==> config.mk <==
export PLATFORM = ihp-sg13g2
export DESIGN_NAME = g_bufb_filt
export DESIGN_NICKNAME = d
export VERILOG_FILES = /design/src/rtl/g_buf_pkg.sv /design/src/rtl/g_bufb_filt_ch.sv /design/src/rtl/g_bufb_filt.sv
export SDC_FILE = /design/constraint.sdc
export NUM_CORES = 1
export LEC_CHECK = 0
export BUFFER_PORTS_ARGS = -buffer_cell sg13g2_buf_2
export CAP_MARGIN = 20
export CELL_PAD_IN_SITES_DETAIL_PLACEMENT = 1
export CELL_PAD_IN_SITES_GLOBAL_PLACEMENT = 1
export CORE_MARGIN = 18
export CORE_UTILIZATION = 50
export DETAILED_ROUTE_END_ITERATION = 10
export PLACE_DENSITY_LB_ADDON = 0.3
export SLEW_MARGIN = 30
export SYNTH_ARGS = -nofsm -noshare
export SYNTH_HDL_FRONTEND = slang
export SYNTH_SLANG_ARGS = --single-unit
export TNS_END_PERCENT = 5
==> constraint.sdc <==
create_clock -name CLK -period 1.25 [get_ports CLK]
set_input_delay 0.25 -clock CLK [delete_from_list [all_inputs] [get_ports CLK]]
set_output_delay 0.25 -clock CLK [all_outputs]
set_load 0.005 [all_outputs]
==> src/rtl/g_buf_pkg.sv <==
// Shared constants and elaboration helpers for the filtered input buffer family.
package g_buf_pkg;

    localparam int unsigned WIDTH_MIN = 1;
    localparam int unsigned WIDTH_MAX = 64;
    localparam int unsigned SYNC_MIN  = 2;
    localparam int unsigned SYNC_MAX  = 4;
    localparam int unsigned FILT_MIN  = 1;
    localparam int unsigned FILT_MAX  = 255;

    function automatic int unsigned clog2(input int unsigned v);
        int unsigned r;
        r = 0;
        for (int unsigned i = 0; i < 32; i++) begin
            if ((64'(1) << i) < 64'(v)) begin
                r = i + 1;
            end
        end
        return r;
    endfunction

    // Counter must hold 0..FILT_CYC; never narrower than one bit.
    function automatic int unsigned cnt_width(input int unsigned filt_cyc);
        int unsigned w;
        w = clog2(filt_cyc + 1);
        return (w == 0) ? 1 : w;
    endfunction

    localparam int unsigned CNT_W_MAX = cnt_width(FILT_MAX);

    function automatic bit in_range(input int unsigned v, input int unsigned lo,
                                    input int unsigned hi);
        return (v >= lo) && (v <= hi);
    endfunction

endpackage

==> src/rtl/g_bufb_filt_ch.sv <==
// One channel: synchroniser chain, polarity correction, consecutive-sample
// deglitch counter and registered level/edge outputs.
module g_bufb_filt_ch
    import g_buf_pkg::*;
#(
    parameter int unsigned SYNC_STAGES = 2,
    parameter int unsigned FILT_CYC    = 4,
    parameter logic        INV         = 1'b1
) (
    input  logic clk,
    input  logic rst_n,
    input  logic an,
    input  logic en,
    output logic y,
    output logic rise,
    output logic fall
);

    localparam int unsigned     CW       = cnt_width(FILT_CYC);
    localparam logic [CW-1:0]   CNT_LAST = CW'(FILT_CYC - 1);

    if (!in_range(SYNC_STAGES, SYNC_MIN, SYNC_MAX)) begin : g_bad_sync
        $fatal(1, "g_bufb_filt_ch: SYNC_STAGES out of range");
    end
    if (!in_range(FILT_CYC, FILT_MIN, FILT_MAX)) begin : g_bad_filt
        $fatal(1, "g_bufb_filt_ch: FILT_CYC out of range");
    end

    logic [SYNC_STAGES-1:0] sync_q, sync_d;
    logic [CW-1:0]          cnt_q, cnt_d;
    logic                   y_q, y_d;
    logic                   rise_q, rise_d;
    logic                   fall_q, fall_d;
    logic                   s_c;

    // Sync chain runs every cycle regardless of EN.
    always_comb begin
        sync_d = {sync_q[SYNC_STAGES-2:0], an};
        s_c    = sync_q[SYNC_STAGES-1] ^ INV;
    end

    // Any sample matching Y restarts the count; the FILT_CYC-th mismatch commits.
    always_comb begin
        cnt_d  = cnt_q;
        y_d    = y_q;
        rise_d = 1'b0;
        fall_d = 1'b0;
        if (en) begin
            if (s_c == y_q) begin
                cnt_d = '0;
            end else if (cnt_q == CNT_LAST) begin
                y_d    = s_c;
                cnt_d  = '0;
                rise_d = s_c;
                fall_d = ~s_c;
            end else begin
                cnt_d = cnt_q + CW'(1);
            end
        end
    end

    always_ff @(posedge clk or negedge rst_n) begin
        if (!rst_n) begin
            sync_q <= {SYNC_STAGES{INV}};
            cnt_q  <= '0;
            y_q    <= 1'b0;
            rise_q <= 1'b0;
            fall_q <= 1'b0;
        end else begin
            sync_q <= sync_d;
            cnt_q  <= cnt_d;
            y_q    <= y_d;
            rise_q <= rise_d;
            fall_q <= fall_d;
        end
    end

    assign y    = y_q;
    assign rise = rise_q;
    assign fall = fall_q;

    a_strobe_excl: assert property (@(posedge clk) disable iff (!rst_n) !(rise_q && fall_q));

endmodule

==> src/rtl/g_bufb_filt.sv <==
// WIDTH-channel synchronised, deglitched, polarity-corrected input buffer with
// per-channel rise/fall strobes and a shared filter enable.
module g_bufb_filt
    import g_buf_pkg::*;
#(
    parameter int unsigned      WIDTH       = 8,
    parameter int unsigned      SYNC_STAGES = 2,
    parameter int unsigned      FILT_CYC    = 4,
    parameter logic [WIDTH-1:0] INV_MASK    = {WIDTH{1'b1}}
) (
    input  logic             CLK,
    input  logic             RSTN,
    input  logic [WIDTH-1:0] AN,
    input  logic             EN,
    output logic [WIDTH-1:0] Y,
    output logic [WIDTH-1:0] RISE,
    output logic [WIDTH-1:0] FALL
);

    if (!in_range(WIDTH, WIDTH_MIN, WIDTH_MAX)) begin : g_bad_width
        $fatal(1, "g_bufb_filt: WIDTH out of range");
    end

    for (genvar i = 0; i < WIDTH; i++) begin : g_ch
        g_bufb_filt_ch #(
            .SYNC_STAGES (SYNC_STAGES),
            .FILT_CYC    (FILT_CYC),
            .INV         (INV_MASK[i])
        ) u_ch (
            .clk   (CLK),
            .rst_n (RSTN),
            .an    (AN[i]),
            .en    (EN),
            .y     (Y[i]),
            .rise  (RISE[i]),
            .fall  (FALL[i])
        );
    end

endmodule
Yosys cells after proc, flatten, opt, wreduce, memory -nomap -nowiden
Index checks and enable logic that the tools add are counted.
{"block": "totals", "reg_bits": 64, "input_bits": 11}
{"block": "op_classes", "addsub": 8, "eq_ne": 16, "n_mux": 64, "bitwise_logic": 16, "n_reduce_logical": 8}
{"operator": "2-to-1 mux 1 bit", "n": 48}
{"operator": "2-to-1 mux 3 bit", "n": 16}
{"operator": "adder 3 x 1 -> 3 bit (second input constant)", "n": 8}
{"operator": "== test 3 x 2 -> 1 bit (second input constant)", "n": 8}
{"operator": "AND reduction 3 bit", "n": 8}
{"operator": "inverter 1 bit", "n": 16}
{"operator": "== test 1 bit", "n": 8}

Depth between registers and ports, before layout
Gate-level depths: netlist (run 1).
{"block": "depth", "depth_word": 4, "mapped_depth": 4, "ltp_nobuf": 3}

By module
From an unflattened synthesis (run 1), not the netlist that was laid out.
{"block": "hier_totals", "cells_unflattened": 216, "hier_area_um2": 4572.3}
{"mod": "g_bufb_filt_ch", "instances": 8, "cells_per_inst": 27, "area_each_um2": 571.5}

Worst setup path after synthesis (run 1)
OpenSTA, ideal clock, no wires.
{"block": "synth_path", "path_type": "input to register", "from": "input EN", "to": "register g_ch[0].u_ch.y_q", "setup_time_ps": 118, "t_arrival_ps": 634, "required_time_ps": 1132, "slack_ps": 498, "stages": 3, "n_path_buf": 1, "cell_sequence": "buf_8 > nand4_1 > mux2_1"}
{"block": "synth_between", "elab_chain_cells": 1}
{"element": "start, declared", "line_no": "g_bufb_filt.sv:14", "rtl": "input logic EN,"}
{"element": "AND reduction 3 bit (no line)"}
{"element": "end signal, assigned", "line_no": "g_bufb_filt_ch.sv:72", "rtl": "y_q <= y_d;"}
{"element": "end, declared", "line_no": "g_bufb_filt_ch.sv:31", "rtl": "logic y_q, y_d;"}
Every way passes these cells.
A chain may end at the register's enable or synchronous reset.

Worst setup path after layout (run 1)
{"block": "layout_path", "from": "register g_ch[1].u_ch.y_q", "to": "output Y[1]"}
{"element": "start, declared", "line_no": "g_bufb_filt_ch.sv:31"}
{"element": "start signal, assigned", "line_no": "g_bufb_filt_ch.sv:72"}
{"element": "end, declared", "line_no": "g_bufb_filt.sv:15", "rtl": "output logic [WIDTH-1:0] Y,"}
No word-level cell between the ends.

==> results of run 1 <==
flip-flops by register name, indices dropped and copies added (netlist names):
register and flops:
g_ch.u_ch.cnt_q 24, g_ch.u_ch.sync_q 16, g_ch.u_ch.fall 8, g_ch.u_ch.rise 8, g_ch.u_ch.y 8
synthesized netlist by cell type:
cell	number	area (um^2)
sg13g2_o21ai_1	15	136.1
sg13g2_nand3_1	1	9.072
sg13g2_nor2b_1	2	18.14
sg13g2_inv_1	31	168.7
sg13g2_buf_2	2	18.14
sg13g2_and2_1	2	18.14
sg13g2_buf_1	25	181.4
sg13g2_nand3b_1	1	12.70
sg13g2_nand4_1	7	76.20
sg13g2_dfrbpq_1	64	3135
sg13g2_nand2b_1	22	199.6
sg13g2_nor3_1	16	145.2
sg13g2_nor2_1	1	7.258
sg13g2_buf_8	2	47.17
sg13g2_a21oi_1	10	90.72
sg13g2_nand2_1	7	50.80
sg13g2_a21o_1	6	76.20
sg13g2_xnor2_1	8	116.1
sg13g2_mux2_1	15	272.2
worst max-delay path by stage:
stage                     slack, ns            from  cells past startpoint                    end
after global placement         0.26              EN                      6  g_ch[0].u_ch.cnt_q[1]
final                          0.32  g_ch[1].u_ch.y                      1                   Y[1]
after global routing           0.27  g_ch[0].u_ch.y                      1                   Y[0]
after detailed placement       0.24              EN                      6  g_ch[0].u_ch.cnt_q[1]
after floorplan                0.50              EN                      3         g_ch[0].u_ch.y
after CTS                      0.31  g_ch[1].u_ch.y                      1                   Y[1]
metrics by stage:
stage | cell area, um^2 | hold slack (ns) | std cells | setup slack, ns
floorplan | 4779 | 0.1836 | 237 | 0.4979
global placement | 5000 | 0.1842 | 260 | 0.2590
detailed placement | 5000 | 0.1872 | 260 | 0.2376
CTS | 5392 | 0.01777 | 277 | 0.3114
global route | 5409 | 0.001515 | 278 | 0.2678
finish | 5409 | 0.02812 | 278 | 0.3234
cells by family (layout without fill, tap and decap cells):
family | after synthesis | after routing | share of synthesized area
DFF | 64 | 64 | 0.6560
buffers and inverters | 60 | 101 | 0.08694
and+or+nand+nor | 59 | 59 | 0.1124
AOI/OAI and AO/OA | 31 | 31 | 0.06340
muxes | 15 | 15 | 0.05695
xor gates and xnor gates | 8 | 8 | 0.02430
layout by cell type, fill, tap and decap left out:
cell type / n
sg13g2_a21o_1: 6
sg13g2_inv_1: 31
sg13g2_nor3_1: 16
sg13g2_nand2_1: 7
sg13g2_mux2_1: 15
sg13g2_dfrbpq_1: 64
sg13g2_nor2b_1: 2
sg13g2_and2_1: 2
sg13g2_buf_8: 17
sg13g2_nand3b_1: 1
sg13g2_buf_1: 13
sg13g2_buf_4: 2
sg13g2_nor2_1: 1
sg13g2_xnor2_1: 8
sg13g2_o21ai_1: 15
sg13g2_nand3_1: 1
sg13g2_nand2b_1: 22
sg13g2_dlygate4sd3_1: 1
sg13g2_buf_2: 37
sg13g2_nand4_1: 7
sg13g2_a21oi_1: 10
final cells by class:
type / instances / area (um^2) / area share
flip-flops and latches: 64 / 3135 / 0.5797
multi-input cells: 113 / 1228 / 0.2271
repair buffers: 53 / 484.4 / 0.08957
clock buffers: 17 / 391.9 / 0.07246
inverters: 31 / 168.7 / 0.03120
report_power, final:
group          switching [W]  total, W  internal [W]
Sequential          0.000293   0.00359       0.00330
Combinational       0.000323  0.000779      0.000456
Clock               0.000535   0.00150      0.000961
metal layers:
metal   up-vias  track usage  share of wire
Metal5        -            0              0
Metal4        0            0         0.0062
Metal3       11      0.07912           0.40
Metal2      679       0.1495           0.60
Metal1      886            -              -
==> out/metrics.csv, run 1 <==
stage,metric,value,unit
floorplanning,die_y,133.8,um
finish,num_antenna_cells,0,
hold_path,worstHoldPathCells,2,
pwr,power.static_leakage,246.3,nW
logic_synthesis,post_synthesis_cells,237,
global_route,track_usage,0.05495,
global_route,grt_start_max_net_pins,17,
logic_synthesis,seq_area_frac_synth,0.6560,
sta,worst_slew_margin_rel,0.9072,
status,result_of_the_run,"finished, violations left",
route,wirelength,6406,um
finish,area_growth,13.17,%
cts,clock-sinks,64,
sta,timing_hold_violations_final,0,
critical_path,end_kind,output pin,
logic_synthesis,synth-seq-cells,64,
cts,postCtsSetupBuffers,0,
hold_path,min_path_type,in2reg,
cts,clkSlewWorstSetupHoldPaths,0.03,ns
pwr,vdd.ir_drop.worst,0.01529,V
critical_path,cp_max_fo,5,
route,ant_nets,0,
global_route,grt_first_pass_wirelength,10610,um
route,avgRoutedWirePerCell,23.04,um
floorplanning,nWellTaps,0,
place,hpwlAfterDp,4649,um
sta,fin_setup_tns,0,ns
logic_synthesis,netlist-cell-type-count,19,
floorplanning,design.portCount,35,
global_route,vias_in_the_first_global_route,1677,
sta,number_of_max_fanout_violations_in_the_final_report,1,
pwr,power_density,1085,mW/mm^2
cts,cts-root-buf,sg13g2_buf_4,
sta,fmaxAchievable,1079,MHz
logic_synthesis,synth_area_per_cell,20.17,um^2
route,vias,1576,
route,first_pass_iteration_count_of_the_detailed_router,4,
finish,fin_util,0.5874,
sta,final-max-slew-violation-count,0,
cts,clk-insertion-delay-late,0.33,ns
route,detailedRoute.firstIterationViolations,101,
route,routed_via_density,5.669,
floorplanning,initial_utilization,0.5190,
critical_path,crit_slowest_cell,sg13g2_dfrbpq_1,
place,placement.io_buffers,34,
status,violations,fanout limit,
place,gp_congestion,0.4657,
logic_synthesis,yosys_warnings,1,
floorplanning,floorplan.die_area,0.01789,mm^2
floorplanning,area_of_the_core,0.009208,mm^2
route,wire_length_on_metal2,3829,um
critical_path,critical_path_class,reg2out,
critical_path,setup.worst_path.start_class,register,
route,final_routed_drc_violation_total,0,
sta,worst-slew-pin-transition,0.2328,ns
critical_path,end_of_the_worst_register_to_register_path,g_ch[1].u_ch.y,
critical_path,worst_path_dominant_cell_family,flip-flops,
route,routed_wl_metal4,40,um
hold_path,worstHoldStart,AN[4],
sta,rsz0062_at_grt,no,
logic_synthesis,synth_nets,248,
critical_path,timing.critical_path.buf_inv,1,
critical_path,worst_r2r_path_cells,3,
critical_path,reg2reg_setup_slack,0.46,ns
cts,cts.repair.resized,0,
global_route,antenna_found_initial,0,
critical_path,worstReg2RegStart,g_ch[1].u_ch.cnt_q[0],
sta,final.min_clock_period,0.9266,ns
cts,clock_tree_from_tritoncts,done,
sta,post-route-period-util,0.7413,
pwr,total_power,0.005867,W
cts,post_cts_hold_buffer_count,0,
global_route,globalRouteOverflowTotal,0,
hold_path,min_to,g_ch[4].u_ch.sync_q[0],
cts,cts_max_level,4,
flow_run,cap_violations,0,
finish,final.fill_count,558,
logic_synthesis,synthesis.area,0.004779,mm^2
critical_path,critPathMaxStageDelay,0.24,ns
route,detailroute.wirelength.metal3,2536,um
floorplanning,die-width,133.8,um
critical_path,cp_data_arrival_time,0.68,ns
floorplanning,row_count,25,
finish,finish.net_count,291,
finish,drive_above_1_share,0.2014,
critical_path,cp.required,1.00,ns
sta,finalClockSkew,0.003162,ns
sta,setup_viol_count_final,0,
critical_path,timing.critical_path.cells,buf_2,
cts,cts_max_path_buffers,2,
cts,cts-buffers-inserted,17,
Note: power is estimated with default switching activity, not from simulation.
==> inputs of run 2 (changes only) <==
ABC_AREA = 1   (was not set)
CORE_UTILIZATION = 41   (was 50)
clock period = 0.8 ns   (was 1.25 ns; I/O delays follow)
==> run 2 against run 1 <==
Total power increased by 51%. The flow still finishes with violations (fanout limit). Clock power increased by 55%. Global-route usage decreased by 0.55 points. Design area increased by 5.7%. Via count increased by 8.4%. Flip-flop and latch count unchanged. Die area increased by 15%. Critical path depth unchanged.
==> out/metrics.csv, run 2 <==
stage,metric,value,unit,change
finish,finish.net_count,345,,+19%
critical_path,critPathMaxStageDelay,0.20,ns,-0.04 ns
logic_synthesis,synth-seq-cells,64,,unchanged
floorplanning,floorplan.die_area,0.02056,mm^2,+15%
pwr,netSwitchingPower,0.001595,W,+39%
finish,layout_common_cells,"54 x sg13g2_dfrbpq_1, 48 x sg13g2_nand2_1, 40 x sg13g2_inv_1",,
floorplanning,die_y,143.4,um,+7.2%
place,placement.io_buffers,34,,unchanged
route,first_pass_iteration_count_of_the_detailed_router,4,,unchanged
global_route,globalRouteOverflowTotal,0,,unchanged
finish,reg_top3,"g_ch.u_ch.cnt_q (24), g_ch.u_ch.sync_q (16)",,
pwr,power_density,1553,mW/mm^2,+43%
pwr,power.static_leakage,360.1,nW,+46%
logic_synthesis,synth-main-ff-cell,sg13g2_dfrbpq_1,,
pwr,clock_power_frac,0.263,,+0.008
route,routed_via_density,5.148,,-9.2%
logic_synthesis,synth_area_per_cell,17.78,um^2,-12%
finish,drive_above_1_share,0.2681,,+0.06663
finish,largest_register_ff_count,24,,unchanged
cts,clock-sinks,64,,unchanged
route,ant_nets,0,,unchanged
sta,worst-slew-pin-transition,0.2291,ns,-0.003717 ns
route,detailedRoute.firstIterationViolations,72,,-29%
cts,clkSlewWorstSetupHoldPaths,0.03,ns,about the same
cts,clk-insertion-delay-late,0.33,ns,about the same
sta,number_of_max_fanout_violations_in_the_final_report,1,,unchanged
route,routed_wl_metal4,23,um,-43%
critical_path,timing.critical_path.buf_inv,1,,unchanged
sta,final-max-slew-violation-count,0,,unchanged
cts,clock_tree_from_tritoncts,done,,
route,avgRoutedWirePerCell,19.85,um,-14%
logic_synthesis,yosys_warnings,1,,unchanged
sta,rsz0062_at_grt,yes,,
critical_path,crit_slowest_cell,sg13g2_dfrbpq_2,,
sta,final.min_clock_period,0.7729,ns,
logic_synthesis,synth_largest_type_area_fraction,0.6631,,+0.007049
floorplanning,initial_utilization,0.4174,,-0.1017
floorplanning,design.portCount,35,,unchanged
cts,cts-buffers-inserted,17,,unchanged
global_route,grt_first_pass_wirelength,11130,um,+5.0%
critical_path,worst_path_dominant_cell_family,flip-flops,,
logic_synthesis,synth_area_leaders,"sg13g2_dfrbpq_1 66%, sg13g2_nand2_1 7.4%, sg13g2_nor2_1 4.9%",,
finish,largest_register,g_ch.u_ch.cnt_q,,
floorplanning,area_of_the_core,0.01133,mm^2,+23%
pwr,vdd.ir_drop.worst,0.01128,V,-26%
logic_synthesis,synthDominantAreaCellType,sg13g2_dfrbpq_1,,
logic_synthesis,synth_nets,277,,+12%
route,wirelength,6589,um,+2.9%
status,result_of_the_run,"finished, violations left",,
hold_path,min_path_type,in2async,,
finish,area_growth,20.91,%,
finish,num_antenna_cells,0,,unchanged
sta,fmaxAchievable,1294,MHz,
critical_path,setup.worst_path.start_class,register,,
route,detailroute.wirelength.metal3,2728,um,+7.6%
logic_synthesis,netlist-cell-type-count,12,,-7
place,gp_congestion,0.4689,,+0.69%
sta,post-route-period-util,0.9661,,
global_route,grt_start_max_net_pins,17,,unchanged
logic_synthesis,yosys.cell_count.top_type,sg13g2_dfrbpq_1,,
place,place.detailed.instances,303,,+17%
route,wire_length_on_metal2,3838,um,+0.24%
sta,hold_ws,0.03325,ns,+0.005122 ns
global_route,vias_in_the_first_global_route,1863,,+11%
finish,final_cell_count_no_fill,332,,+19%
pwr,p_int,0.007282,W,+54%
critical_path,end_kind,output pin,,
cts,cts_max_path_buffers,2,,unchanged
critical_path,cp_max_fo,4,,-1
global_route,antenna_found_initial,0,,unchanged
flow_run,cap_violations,0,,unchanged
global_route,track_usage,0.04943,,-0.005524
pwr,power.sequential.fraction,0.602,,-0.010
logic_synthesis,synthesis.area,0.004728,mm^2,-1.1%
floorplanning,die-width,143.4,um,+7.2%
critical_path,timing.critical_path.cells,buf_2,,
cts,cts_max_level,4,,unchanged
sta,timing_hold_violations_final,0,,unchanged
cts,cts-root-buf,sg13g2_buf_4,,
critical_path,critical_path_class,reg2out,,
finish,fin_util,0.5046,,-0.08275
sta,worst_slew_margin_rel,0.9086,,+0.001482
floorplanning,nWellTaps,0,,unchanged
route,vias,1709,,+8.4%
sta,setup_viol_count_final,0,,unchanged
logic_synthesis,post_synthesis_cells,266,,+12%
logic_synthesis,seq_area_frac_synth,0.6631,,+0.007049
finish,final_common_cell,sg13g2_dfrbpq_1,,
floorplanning,row_count,28,,+12%
pwr,switching_share,0.1796,,-0.01643
critical_path,cp_data_arrival_time,0.61,ns,-0.07 ns
sta,finalClockSkew,0.005423,ns,+0.002262 ns
status,violations,fanout limit,,
route,final_routed_drc_violation_total,0,,unchanged
place,hpwlAfterDp,4975,um,+7.0%
logic_synthesis,synthTopCellsByCount,"64 x sg13g2_dfrbpq_1, 48 x sg13g2_nand2_1, 40 x sg13g2_inv_1",,
pwr,power_frac_comb,0.135,,+0.002
critical_path,cp.required,0.64,ns,-0.36 ns
==> run 2: final timing paths <==
kind                                   startpoint                      to  slack, ns  cells past startpoint
hold / removal                               RSTN          g_ch[0].u_ch.y       0.03                      1
setup reg to reg                   g_ch[6].u_ch.y   g_ch[6].u_ch.cnt_q[0]       0.10                      5
hold reg to reg            g_ch[7].u_ch.sync_q[0]  g_ch[7].u_ch.sync_q[1]       0.19                      0
setup / recovery                   g_ch[1].u_ch.y                    Y[1]       0.03                      1
min in group CLK                               EN   g_ch[6].u_ch.cnt_q[0]       0.08                      3
max in group asynchronous                    RSTN  g_ch[7].u_ch.sync_q[0]       0.47                      2
==> run 2: cell families (layout without fill, tap and decap cells) <==
family / after synthesis / in the layout / share of synthesized area
buffers and inverters: 66 / 132 / 0.09747
flip-flops: 64 / 64 / 0.6631
AND/OR/NAND/NOR: 136 / 136 / 0.2394
==> run 2: repair_timing <==
item / CTS / global route
hold buffers: 8 / 0
hold endpoints to repair: 8 / 0
gates resized for setup: 7 / 3
cloned: 0 / 0
setup endpoints to repair: 7 / 10
setup buffers: 0 / 4
==> run 2: through the flow <==
step	worst slack, ns	power [W]	cell area [um^2]	setup TNS [ns]
floorplan	0.1987	0.006106	4728	0
global placement	-0.03934	0.006456	5147	-0.2107
detailed placement	-0.04944	0.006511	5147	-0.7634
CTS	0.003442	0.008924	5683	0
global route	-0.02166	0.009294	5717	-0.09337
finish	0.02711	0.008877	5717	0
==> run 2: routing by layer <==
layer,track usage,part of all wire,up-vias
Metal5,0,0,-
Metal4,0,0.0035,0
Metal3,0.07677,0.41,12
Metal2,0.1267,0.58,728
Metal1,-,-,969
==> run 2: layout make-up <==
class,instances,area (um^2)
clock buffer,17,391.9
fill,738,5612
inverter,40,217.7
multi-input combinational,136,1132
sequential,64,3153
timing repair buffer,75,821.9
==> run 2: power groups by stage <==
stage | Combinational [W] | Clock [W] | Sequential, W
floorplan | 0.000806 | 0 | 0.00530
global placement | 0.00111 | 0 | 0.00535
detailed placement | 0.00114 | 0 | 0.00537
CTS | 0.00118 | 0.00239 | 0.00536
global route | 0.00137 | 0.00253 | 0.00540
finish | 0.00120 | 0.00233 | 0.00534
